<file path="config.mk">
export PLATFORM = asap7
export DESIGN_NAME = hyperram_arbiter
export DESIGN_NICKNAME = d
export VERILOG_FILES = /design/src/rtl/hyperram_arbiter.sv
export SDC_FILE = /design/constraint.sdc
export NUM_CORES = 1
export LEC_CHECK = 0
export BUFFER_PORTS_ARGS = -buffer_cell BUFx2_ASAP7_75t_R
export CORE_MARGIN = 2
export CORE_UTILIZATION = 45
export CORNER = TC
export DETAILED_ROUTE_END_ITERATION = 7
export GPL_ROUTABILITY_DRIVEN = 0
export HOLD_SLACK_MARGIN = 15.0
export PLACE_DENSITY = 0.86
export SLEW_MARGIN = 20
export SYNTH_ARGS = -nofsm -noshare
export SYNTH_HDL_FRONTEND = slang
export SYNTH_SLANG_ARGS = --single-unit
</file>
<file path="constraint.sdc">
# times in ps, capacitances in fF
create_clock -name clk -period 630 [get_ports clk]
set_input_delay 63 -clock clk [delete_from_list [all_inputs] [get_ports clk]]
set_output_delay 63 -clock clk [all_outputs]
set_load 10 [all_outputs]
</file>
<file path="src/rtl/hyperram_arbiter.sv">
// hyperram_arbiter
// Shares one HyperRAM controller between three requesters
// (0 = instruction fetch, 1 = data memory, 2 = DMA).
// A round-robin grant is taken in IDLE, the command is presented in ISSUE,
// and the data phase is forwarded in XFER.
// A watchdog aborts a data phase that stalls for TIMEOUT cycles.
//
// Ports
//   clk, rst        : single rising-edge clock; asynchronous active-high reset
//   req_*           : packed per-requester request channel; slice i is at [i*W +: W]
//   wr_data/wr_ready: per-requester write beat data and the consume strobe
//   rd_data/rd_valid: shared read data bus and per-requester valid strobes
//   done, err       : burst-complete pulse per requester; err marks an aborted burst
//   err_cnt         : saturating count of aborted bursts
//   mem_*           : controller-side command and data channel
module hyperram_arbiter #(
  parameter int ADDR_W  = 23,
  parameter int DATA_W  = 32,
  parameter int LEN_W   = 4,
  parameter int TIMEOUT = 1024
) (
  input  logic                clk,
  input  logic                rst,
  input  logic [2:0]          req_valid,
  output logic [2:0]          req_ready,
  input  logic [2:0]          req_we,
  input  logic [3*ADDR_W-1:0] req_addr,
  input  logic [3*LEN_W-1:0]  req_len,
  input  logic [3*DATA_W-1:0] wr_data,
  output logic [2:0]          wr_ready,
  output logic [DATA_W-1:0]   rd_data,
  output logic [2:0]          rd_valid,
  output logic [2:0]          done,
  output logic                err,
  output logic [7:0]          err_cnt,
  output logic                mem_valid,
  input  logic                mem_ready,
  output logic                mem_we,
  output logic [ADDR_W-1:0]   mem_addr,
  output logic [LEN_W-1:0]    mem_len,
  output logic [DATA_W-1:0]   mem_wdata,
  input  logic                mem_wready,
  input  logic [DATA_W-1:0]   mem_rdata,
  input  logic                mem_rvalid,
  input  logic                mem_done
);

  typedef enum logic [1:0] {IDLE, ISSUE, XFER} state_t;

  localparam logic [15:0] WD_LIMIT = 16'(TIMEOUT - 1);

  state_t      state;
  logic [1:0]  grant;
  logic [1:0]  ptr;
  logic [1:0]  pick;
  logic [1:0]  cand1;
  logic [1:0]  cand2;
  logic [15:0] wdog;
  logic [2:0]  grant_oh;
  logic        in_issue;
  logic        in_xfer;
  logic        abort;
  logic        finish;

  function automatic logic [1:0] inc3(input logic [1:0] x);
    return (x == 2'd2) ? 2'd0 : x + 2'd1;
  endfunction

  // Round-robin search: ptr first, then the two requesters after it.
  always_comb begin
    cand1 = inc3(ptr);
    cand2 = inc3(cand1);
    pick  = cand2;
    if (req_valid[ptr])
      pick = ptr;
    else if (req_valid[cand1])
      pick = cand1;
  end

  assign in_issue = (state == ISSUE);
  assign in_xfer  = (state == XFER);
  assign grant_oh = 3'b001 << grant;

  // The watchdog only fires if this cycle brings neither a beat nor mem_done,
  // so a controller answering on the last allowed cycle is not punished.
  assign abort  = in_xfer && !mem_done && !mem_rvalid && !mem_wready && (wdog == WD_LIMIT);
  assign finish = in_xfer && (mem_done || abort);

  // Command side is only driven while ISSUE holds the grant.
  assign mem_valid = in_issue;
  assign mem_we    = in_issue & req_we[grant];
  assign mem_addr  = in_issue ? req_addr[grant*ADDR_W +: ADDR_W] : '0;
  assign mem_len   = in_issue ? req_len[grant*LEN_W +: LEN_W] : '0;
  assign req_ready = (in_issue && mem_ready) ? grant_oh : 3'b000;

  // Data side forwards controller strobes only during XFER.
  assign mem_wdata = in_xfer ? wr_data[grant*DATA_W +: DATA_W] : '0;
  assign wr_ready  = (in_xfer && mem_wready) ? grant_oh : 3'b000;
  assign rd_data   = in_xfer ? mem_rdata : '0;
  assign rd_valid  = (in_xfer && mem_rvalid) ? grant_oh : 3'b000;
  assign done      = finish ? grant_oh : 3'b000;
  assign err       = abort;

  // Arbitration FSM. Finishing a burst always returns to IDLE, so a fresh
  // grant is at least one cycle after done.
  always_ff @(posedge clk or posedge rst) begin
    if (rst) begin
      state   <= IDLE;
      grant   <= 2'd0;
      ptr     <= 2'd0;
      wdog    <= 16'd0;
      err_cnt <= 8'd0;
    end else begin
      case (state)
        IDLE: begin
          if (|req_valid) begin
            grant <= pick;
            state <= ISSUE;
          end
        end
        ISSUE: begin
          if (mem_ready) begin
            wdog  <= 16'd0;
            state <= XFER;
          end
        end
        XFER: begin
          if (finish) begin
            state <= IDLE;
            ptr   <= inc3(grant);
            if (abort && (err_cnt != 8'hFF))
              err_cnt <= err_cnt + 8'd1;
          end else if (mem_rvalid || mem_wready) begin
            wdog <= 16'd0;
          end else begin
            wdog <= wdog + 16'd1;
          end
        end
        default: state <= IDLE;
      endcase
    end
  end

endmodule

</file>
==> flow_metrics.env, run 1 <==
export IMPL_die_height_um=15.4
export IMPL_start_util_pct=46.4
export IMPL_clock_path_buffers=2
export IMPL_criticalPathCategory="register to output pin"
export IMPL_worstHoldPathType="input pin to asynchronous set/reset pin"
export IMPL_worstPathArrival_ps=407
export IMPL_std_cell_rows=41
export IMPL_vdd_drop_max_mv=5.74
export IMPL_drt_pre_antenna_iters=4
export IMPL_drive_above_1_share_pct=60.6
export IMPL_dp_final_hpwl_um=2070
export IMPL_cts_resized=0
export IMPL_clk_latency_ps=54
export IMPL_tritoncts="done"
export IMPL_yosysWarnings=1
export IMPL_fmax_ghz=2.13
export IMPL_die_w_um=15.4
export IMPL_switching_share_pct=57.5
export IMPL_drcViolationCount=0
export IMPL_required_ps=567
export IMPL_drtAntennaViolNets=0
export IMPL_syn_area_sq_um=58.0
export IMPL_yosys_top_cells_count="AND2x2 (133), AO21x1 (62), AO22x1 (60), AND3x1 (48), BUFx2 (42)"
export IMPL_io_buffers=334
export IMPL_slew_headroom_pct=46.0
export IMPL_core_area_sq_um=125
export IMPL_grt_pass1_vias=5666
export IMPL_placed_area_sq_um=82.8
export IMPL_synth_area_per_cell_sq_um=0.111
export IMPL_status="complete, no violations"
export IMPL_grt_ovfl_total=0
export IMPL_synth_top_cell_by_area="AND2x2"
export IMPL_grt_max_degree=64
export IMPL_synth_top_area_share_pct=20.1
export IMPL_final_hold_viol_count=0
export IMPL_synth_cell_types=35
export IMPL_routed_wl_um=2470
export IMPL_dominantRegCellSynth="DFFASRHQNx1"
export IMPL_wire_per_inst_um=2.65
export IMPL_pwr_share_comb_pct=85.6
export IMPL_powerDensity_nw_per_um2=8420
export IMPL_clock_root_buffer="BUFx4"
export IMPL_drtIter0Drc=233
export IMPL_seq_power_share_pct=7.7
export IMPL_h_tree_depth=2
export IMPL_antenna_cells=0
export IMPL_leakagePower_nw=73.4
export IMPL_vias_per_cell=7.04
export IMPL_skew_ps=3.57
export IMPL_rsz0062_at_grt="no"
export IMPL_tns_ps=0
export IMPL_period_needed_ps=470
export IMPL_total_power_mw=0.706
export IMPL_netlist_instances=521
export IMPL_clkPwrFrac_pct=6.7
export IMPL_cts_buffers=5
export IMPL_synth_seq_cells=30
export IMPL_postCtsSetupBuffers=0
export IMPL_setup_viol=0
export IMPL_post_synth_top_count_cell="AND2x2"
export IMPL_dr_total_vias=6557
export IMPL_p_switching_mw=0.405
export IMPL_ys_seq_area_share_pct=19.6
export IMPL_grt_pass1_wl_um=3420
export IMPL_netlist_top_cells_area="AND2x2 (20%), DFFASRHQNx1 (20%), AO22x1 (14%)"
export IMPL_drv_slew=0
export IMPL_path_clk_slew_ps=20
export IMPL_clkSinkCount=30
export IMPL_p_int_mw=0.300
export IMPL_maxCapViolCount=0
export IMPL_cp_end_kind="output pin"
export IMPL_cp_max_fo=34
export IMPL_worstSetupStartpointType="register"
export IMPL_ios=335
export IMPL_fin_crit_sh_pct=74.7
export IMPL_holdBufCountCts=0
export IMPL_syn_to_final_growth_pct=44.4
export IMPL_synth_async_reset_ratio_pct=100
export IMPL_tightest_slew_ps=173
export IMPL_dieArea_sq_um=236
export IMPL_track_usage_pct=11.6
export IMPL_design_area_sq_um=83.7
export IMPL_fin_nets=1070
-- through the flow --
stage	worst slack, ps	hold WS, ps	util [%]	cells
after global routing	146	34.8	67.0	932
after CTS	162	45.4	67.0	932
final	160	32.5	67.0	932
after floorplan	284	56.4	-	550
after detailed placement	223	59.0	66.3	924
after global placement	222	58.9	66.3	924
-- layout by cell type, fill, tap and decap left out, types with 5 or more instances in the layout --
cell type      n
DFFASRHQNx1   30
NAND2x1        5
BUFx2        335
AND4x1         7
INVx1         32
OR4x1         13
NOR2x1         5
OAI21x1       11
OA211x2        5
AOI211x1       8
AO21x1        62
AO22x1        60
OR3x1         11
TIEHIx1       30
AND3x1        48
OR2x2          9
BUFx4          5
BUFx3          7
AND2x2       133
-- state kept, by name, summed over array words and instances, names as in the netlist --
name,cells
state,2
err_cnt,8
grant,2
ptr,2
wdog,16
-- path summary, 6_finish.rpt --
path                                             start                endpoint  slack [ps]  cells after the start
worst max-delay path              state[1]$_DFFE_PP0P_                     err         160                      6
worst min-delay path                               rst  err_cnt[2]$_DFFE_PP0P_          33                      2
worst max register to register    state[1]$_DFFE_PP0P_     wdog[3]$_DFFE_PP0P_         211                      5
worst min register to register  err_cnt[7]$_DFFE_PP0P_  err_cnt[7]$_DFFE_PP0P_          59                      1
max in group asynchronous                          rst    grant[1]$_DFFE_PP0P_         564                      2
min in group clk                              mem_done      ptr[0]$_DFFE_PP0P_          46                      3
-- area by class of cell --
class / instances / area (sq um)
fill: 717 / 41.2
multi-input combinational: 406 / 41.2
timing repair buffer: 341 / 25.0
sequential: 30 / 11.4
tap: 82 / 2.39
inverter: 35 / 1.59
tie: 30 / 1.31
clock buffer: 8 / 0.962
-- power by group through the flow --
stage	logic (mW)	clock network [mW]	registers (mW)
after global routing	0.624	0.0497	0.0550
after global placement	0.602	0	0.0556
final	0.604	0.0470	0.0545
after CTS	0.604	0.0474	0.0545
after detailed placement	0.603	0	0.0558
after floorplan	0.513	0	0.0532
-- kinds of logic after synthesis --
| logic type | after synthesis | synth area share [%] |
|---|---|---|
| AO/OA/AOI/OAI | 166 | 32.9 |
| XOR/XNOR | 4 | 1.11 |
| buffers and inverters | 84 | 9.35 |
| flip-flops | 30 | 19.6 |
| other | 1 | 0.0754 |
| AND/OR/NAND/NOR | 236 | 37.0 |
-- layer usage --
metal  GRT usage, %  up-vias  wire, um
M1                -     2462         -
M2             22.7     3213       706
M3             21.3      672       986
M4             6.98      208       480
M5             6.67        2       293
M6                0        0         0
M7                0        -         0
-- worst max-delay path: stages, from the launching register on --
cell and delay [ps]:
DFFASRHQNx1 72, INVx2 60, AND4x1 79, BUFx3 43, AND2x2 32, AND3x1 26, BUFx2 37
No activity file was read; power rests on OpenSTA's default activity.
==> run 2, diff against run 1 <==
--- a/config.mk
+++ b/config.mk
@@ -5,14 +5,15 @@
 export SDC_FILE = /design/constraint.sdc
 export NUM_CORES = 1
 export LEC_CHECK = 0
+export ABC_AREA = 1
 export BUFFER_PORTS_ARGS = -buffer_cell BUFx2_ASAP7_75t_R
 export CORE_MARGIN = 2
-export CORE_UTILIZATION = 45
+export CORE_UTILIZATION = 39
 export CORNER = TC
 export DETAILED_ROUTE_END_ITERATION = 7
 export GPL_ROUTABILITY_DRIVEN = 0
 export HOLD_SLACK_MARGIN = 15.0
-export PLACE_DENSITY = 0.86
+export PLACE_DENSITY = 0.8
 export SLEW_MARGIN = 20
 export SYNTH_ARGS = -nofsm -noshare
 export SYNTH_HDL_FRONTEND = slang
==> constraint.sdc (replaced) <==
# times in ps, capacitances in fF
create_clock -name clk -period 430 [get_ports clk]
set_input_delay 43 -clock clk [delete_from_list [all_inputs] [get_ports clk]]
set_output_delay 43 -clock clk [all_outputs]
set_load 10 [all_outputs]
==> flow_metrics.env, run 2 <==
export IMPL_status="complete, no violations"
export IMPL_dp_final_hpwl_um=2110
export IMPL_worst_r2r_path_depth=8
export IMPL_drv_slew=0
export IMPL_h_tree_depth=2
export IMPL_worstSetupStartpointType="register"
export IMPL_maxCapViolCount=0
export IMPL_yosys_top_cells_count="AND2x2 (69), AO21x1 (65), AO22x1 (60), AND3x1 (54), INVx1 (38)"
export IMPL_fin_crit_sh_pct=95.6
export IMPL_required_ps=387
export IMPL_drtAntennaViolNets=0
export IMPL_place_ws_ps=78.9
export IMPL_worstHoldPathType="input pin to register"
export IMPL_placed_area_sq_um=81.7
export IMPL_powerDensity_nw_per_um2=11800
export IMPL_drcViolationCount=0
export IMPL_std_cell_rows=43
export IMPL_post_synth_top_count_cell="AND2x2"
export IMPL_largest_reg_flops=16
export IMPL_routed_wl_um=2450
export IMPL_clock_root_buffer="BUFx4"
export IMPL_core_area_sq_um=138
export IMPL_tritoncts="done"
export IMPL_drt_pre_antenna_iters=4
export IMPL_grt_pass1_wl_um=3420
export IMPL_yosysWarnings=1
export IMPL_track_usage_pct=11.0
export IMPL_ios=335
export IMPL_die_w_um=15.9
export IMPL_syn_area_sq_um=55.5
export IMPL_nFillCells=808
export IMPL_clk_latency_ps=54
export IMPL_cts_resized=0
export IMPL_wire_per_inst_um=2.66
export IMPL_tightest_slew_ps=173
export IMPL_rsz0062_at_grt="no"
export IMPL_synth_seq_cells=30
export IMPL_ys_seq_area_share_pct=20.5
export IMPL_drtIter0Drc=214
export IMPL_reg_top3="wdog: 16 flops, err_cnt: 8 flops"
export IMPL_slew_headroom_pct=45.9
export IMPL_setup_viol=0
export IMPL_netlist_instances=490
export IMPL_design_area_sq_um=83.0
export IMPL_clkSinkCount=30
export IMPL_cts_buffers=5
export IMPL_period_needed_ps=411
export IMPL_dominantRegCellSynth="DFFASRHQNx1"
export IMPL_antenna_cells=0
export IMPL_synth_area_per_cell_sq_um=0.113
export IMPL_final_instance_count_excl_fill=923
export IMPL_final_common_cell="BUFx2"
export IMPL_crit_slowest_cell="DFFASRHQNx1"
export IMPL_grt_pass1_vias=5485
export IMPL_cp_end_kind="output pin"
export IMPL_path_clk_slew_ps=21
export IMPL_synth_cell_types=29
export IMPL_final_hold_viol_count=0
export IMPL_die_height_um=15.9
export IMPL_setup_ws_ps=19.0
export IMPL_drive_above_1_share_pct=53.6
export IMPL_netlist_top_cells_area="DFFASRHQNx1 (20%), AO22x1 (14%), AND2x2 (11%)"
export IMPL_wl_m3_um=929
export IMPL_final_cell_mix="BUFx2 (337), AND2x2 (69), AO21x1 (65), AO22x1 (60), AND3x1 (54)"
export IMPL_worstPathArrival_ps=368
export IMPL_fin_nets=1057
export IMPL_regMostFlops="wdog"
export IMPL_synth_async_reset_ratio_pct=100
export IMPL_grt_max_degree=65
export IMPL_tns_ps=0
export IMPL_clock_path_buffers=2
export IMPL_dp_cells=910
export IMPL_synth_top_cell_by_area="DFFASRHQNx1"
export IMPL_grt_ovfl_total=0
export IMPL_synth_top_area_share_pct=20.5
export IMPL_cp_max_fo=7
export IMPL_skew_ps=3.11
export IMPL_wl_m2_um=758
export IMPL_crit_path_cell_trace="NOR2x2 -> NAND3x1 -> NOR2x1 -> AOI21x1 -> NOR2x1 -> NAND2x1 -> INVx1 -> BUFx2"
export IMPL_syn_to_final_growth_pct=49.5
export IMPL_crit_top_cell="NOR2x1"
export IMPL_dr_total_vias=6167
export IMPL_wl_m4_um=474
export IMPL_max_stage_delay_ps=79
export IMPL_fmax_ghz=2.43
export IMPL_leakagePower_nw=74.7
export IMPL_dieArea_sq_um=254
export IMPL_utilization_pct=60.2
export IMPL_criticalPathCategory="register to output pin"
export IMPL_vdd_drop_max_mv=4.03
export IMPL_io_buffers=334
export IMPL_start_util_pct=40.3
export IMPL_whs_path_depth=3
export IMPL_vias_per_cell=6.68
## run 2: changes by cell type after synthesis, sizes merged, moves of 5 or more
cell    change
OR3         -8
OR2         -8
NOR2       +20
NAND3       +5
OA211       -5
OR4        -14
BUF        -11
AND3        +6
XOR2       +14
OAI21      +16
AOI211      -7
AND2       -64
NAND2      +34
## run 2: worst max-delay path, delay by kind of cell, from the launching register on
kind / cells / cell delay (ps)
AO/OA/AOI/OAI: 1 / 26
buffers and inverters: 2 / 50
flip-flops: 1 / 79
AND/OR/NAND/NOR: 5 / 154
## run 2: report_power, final
group / internal, mW / switching, mW
logic: 0.294 / 0.533
clock network: 0.0395 / 0.0307
registers: 0.0694 / 0.0134
total: 0.403 / 0.577
## run 2: repair_timing
item                       in CTS  in global routing
hold endpoints to repair        7                  0
hold buffers                    3                  0
setup buffers                   0                  2
setup endpoints to repair       0                  1
## run 2: worst paths after layout
path	start	endpoint	slack, ps
setup / recovery	wdog[0]$_DFFE_PP0P_	done[0]	19
hold / removal	mem_ready	state[0]$_DFFE_PP0P_	20
setup reg to reg	wdog[0]$_DFFE_PP0P_	wdog[13]$_DFFE_PP0P_	90
hold reg to reg	err_cnt[4]$_DFFE_PP0P_	err_cnt[4]$_DFFE_PP0P_	56
max in group asynchronous	rst	wdog[3]$_DFFE_PP0P_	314
min in group asynchronous	rst	err_cnt[0]$_DFFE_PP0P_	31
## run 2: cell families after synthesis
kind of cell              share of synthesized area, %
AOI/OAI and AO/OA                                 32.2
other                                           0.0788
and+or+nand+nor                                   34.4
buffers and inverters                             8.51
xor gates and xnor gates                          4.33
DFF                                               20.5
## run 2: layer usage
| metal | global-route usage [%] | share of wire (%) |
|---|---|---|
| M2 | 21.0 | 31 |
| M7 | 0 | 0 |
| M5 | 7.50 | 12 |
| M4 | 8.26 | 19 |
| M6 | 0.270 | 0.20 |
| M3 | 18.2 | 38 |
## run 2: per-stage QoR
stage / hold WS (ps) / power [mW]
finish: 20.5 / 0.980
global route: 20.4 / 1.01
CTS: 20.0 / 0.979
detailed placement: 57.3 / 0.909
global placement: 56.5 / 0.907
floorplan: 39.4 / 0.774
## run 2: area by class of cell
class,instances,area (sq um),area share (%)
multi-input cells,382,39.4,47.4
well taps,86,2.51,3.02
inverters,39,1.72,2.07
clock buffers,7,0.889,1.07
tie cells,30,1.31,1.58
clock inverters,1,0.0875,0.105
repair buffers,348,25.8,31.0
flip-flops and latches,30,11.4,13.7
==> run 3, diff against run 2 <==
--- a/config.mk
+++ b/config.mk
@@ -7,9 +7,11 @@
 export LEC_CHECK = 0
 export ABC_AREA = 1
 export BUFFER_PORTS_ARGS = -buffer_cell BUFx2_ASAP7_75t_R
+export CORE_ASPECT_RATIO = 0.9
 export CORE_MARGIN = 2
 export CORE_UTILIZATION = 39
 export CORNER = TC
+export CTS_BUF_LIST = BUFx8_ASAP7_75t_R
 export DETAILED_ROUTE_END_ITERATION = 7
 export GPL_ROUTABILITY_DRIVEN = 0
 export HOLD_SLACK_MARGIN = 15.0
==> flow_metrics.env, run 3 (same netlist as run 2, synthesis figures left out) <==
export IMPL_tightest_slew_ps=174
export IMPL_vdd_drop_max_mv=4.89
export IMPL_whs_ps=30.7
export IMPL_crit_slowest_cell="DFFASRHQNx1"
export IMPL_slew_headroom_pct=45.5
export IMPL_worstPathArrival_ps=362
export IMPL_powerDensity_nw_per_um2=11900
export IMPL_final_hold_viol_count=0
export IMPL_final_instance_count_excl_fill=917
export IMPL_grt_max_degree=64
export IMPL_setup_viol=0
export IMPL_final_common_cell="BUFx2"
export IMPL_wire_per_inst_um=2.73
export IMPL_skew_ps=2.20
export IMPL_p_int_mw=0.412
export IMPL_track_usage_pct=11.4
export IMPL_pwr_share_comb_pct=83.8
export IMPL_dp_final_hpwl_um=2190
export IMPL_crit_top_cell="NOR2x1"
export IMPL_fin_nets=1055
export IMPL_cts_buffers=5
export IMPL_switching_share_pct=58.4
export IMPL_drive_above_1_share_pct=53.4
export IMPL_drtIter0Drc=159
export IMPL_utilization_pct=60.1
export IMPL_seq_power_share_pct=8.4
export IMPL_clk_latency_ps=46
export IMPL_clkPwrFrac_pct=7.8
export IMPL_grt_ovfl_total=0
export IMPL_holdBufCountCts=2
export IMPL_clock_path_buffers=2
export IMPL_cp_max_fo=7
export IMPL_grt_pass1_vias=5467
export IMPL_antenna_cells=0
export IMPL_fmax_ghz=2.47
export IMPL_regMostFlops="wdog"
export IMPL_p_switching_mw=0.579
export IMPL_dr_total_vias=6234
export IMPL_worstHoldPathType="input pin to asynchronous set/reset pin"
export IMPL_start_util_pct=40.2
export IMPL_drcViolationCount=0
export IMPL_largest_reg_flops=16
export IMPL_criticalPathCategory="register to output pin"
export IMPL_leakagePower_nw=74.7
export IMPL_reg_top3="wdog: 16 flops, err_cnt: 8 flops"
export IMPL_final_cell_mix="BUFx2 (336), AND2x2 (69), AO21x1 (65), AO22x1 (60), AND3x1 (54)"
export IMPL_cts_resized=0
export IMPL_tns_ps=0
export IMPL_drv_slew=0
export IMPL_cp_end_kind="output pin"
export IMPL_rsz0062_at_grt="no"
export IMPL_status="complete, no violations"
export IMPL_syn_to_final_growth_pct=49.4
export IMPL_core_area_sq_um=138
export IMPL_io_buffers=334
export IMPL_std_cell_rows=41
export IMPL_cp_top_family="simple AND/OR/NAND/NOR gates"
export IMPL_path_clk_slew_ps=14
export IMPL_maxCapViolCount=0
export IMPL_required_ps=387
export IMPL_path_buf_inv=2
export IMPL_grt_pass1_wl_um=3550
export IMPL_die_height_um=15.3
export IMPL_h_tree_depth=2
export IMPL_vias_per_cell=6.80
export IMPL_fin_crit_sh_pct=94.1
export IMPL_routed_wl_um=2500
export IMPL_tritoncts="done"
export IMPL_postCtsSetupBuffers=0
export IMPL_ios=335
export IMPL_worstSetupStartpointType="register"
export IMPL_clkSinkCount=30
export IMPL_dieArea_sq_um=254
export IMPL_drt_pre_antenna_iters=2
export IMPL_max_stage_delay_ps=78
export IMPL_drtAntennaViolNets=0
export IMPL_die_w_um=16.6
export IMPL_clock_root_buffer="BUFx8"
export IMPL_crit_path_cell_trace="NOR2x2 -> NAND3x1 -> NOR2x1 -> AOI21x1 -> NOR2x1 -> NAND2x1 -> INVx1 -> BUFx2"
export IMPL_period_needed_ps=405
export IMPL_dp_cells=907
[run 3: worst paths after layout]
check,startpoint,endpoint,slack (ps),cells after the start
setup / recovery,wdog[0]$_DFFE_PP0P_,done[0],25,8
min in group clk,mem_ready,state[0]$_DFFE_PP0P_,31,3
hold / removal,rst,err_cnt[4]$_DFFE_PP0P_,31,3
hold reg to reg,err_cnt[2]$_DFFE_PP0P_,err_cnt[2]$_DFFE_PP0P_,56,1
max in group asynchronous,rst,wdog[6]$_DFFE_PP0P_,310,5
setup reg to reg,wdog[0]$_DFFE_PP0P_,wdog[15]$_DFFE_PP0P_,95,8
[run 3: tightest hold or removal path, stage by stage]
cell and delay [ps]:
BUFx2 15, BUFx2 17, INVx1 35
[run 3: power by group through the flow]
stage | Sequential, mW | Combinational (mW) | Clock (mW)
global route | 0.0839 | 0.857 | 0.0821
CTS | 0.0830 | 0.831 | 0.0791
detailed placement | 0.0843 | 0.830 | 0
floorplan | 0.0816 | 0.692 | 0
global placement | 0.0840 | 0.829 | 0
finish | 0.0828 | 0.830 | 0.0775
[run 3: routing by layer]
layer  GRT usage (%)  vias to the layer above  routed length (um)
M5              7.51                        4                 292
M4              8.34                      211                 442
M7                 0                        -                   0
M6             0.140                        0                   3
M3              19.9                      629                 999
M1                 -                     2351                   -
M2              20.9                     3039                 766
[run 3: per-stage QoR]
stage / area (sq um) / power (mW) / setup slack (ps)
after floorplan: 56.8 / 0.774 / 107
after global placement: 81.4 / 0.913 / 81.8
after detailed placement: 81.6 / 0.914 / 77.3
after CTS: 82.9 / 0.993 / 24.2
after global routing: 82.9 / 1.02 / 6.78
final: 82.9 / 0.991 / 25.3
[run 3: final cells by class]
cell class              count  area (sq um)
flip-flops and latches     30          11.4
repair buffers            346          25.6
clock inverters             2         0.102
clock buffers               6          1.05
fillers                   780          55.1
well taps                  82          2.39
inverters                  39          1.72
multi-input cells         382          39.4
tie cells                  30          1.31
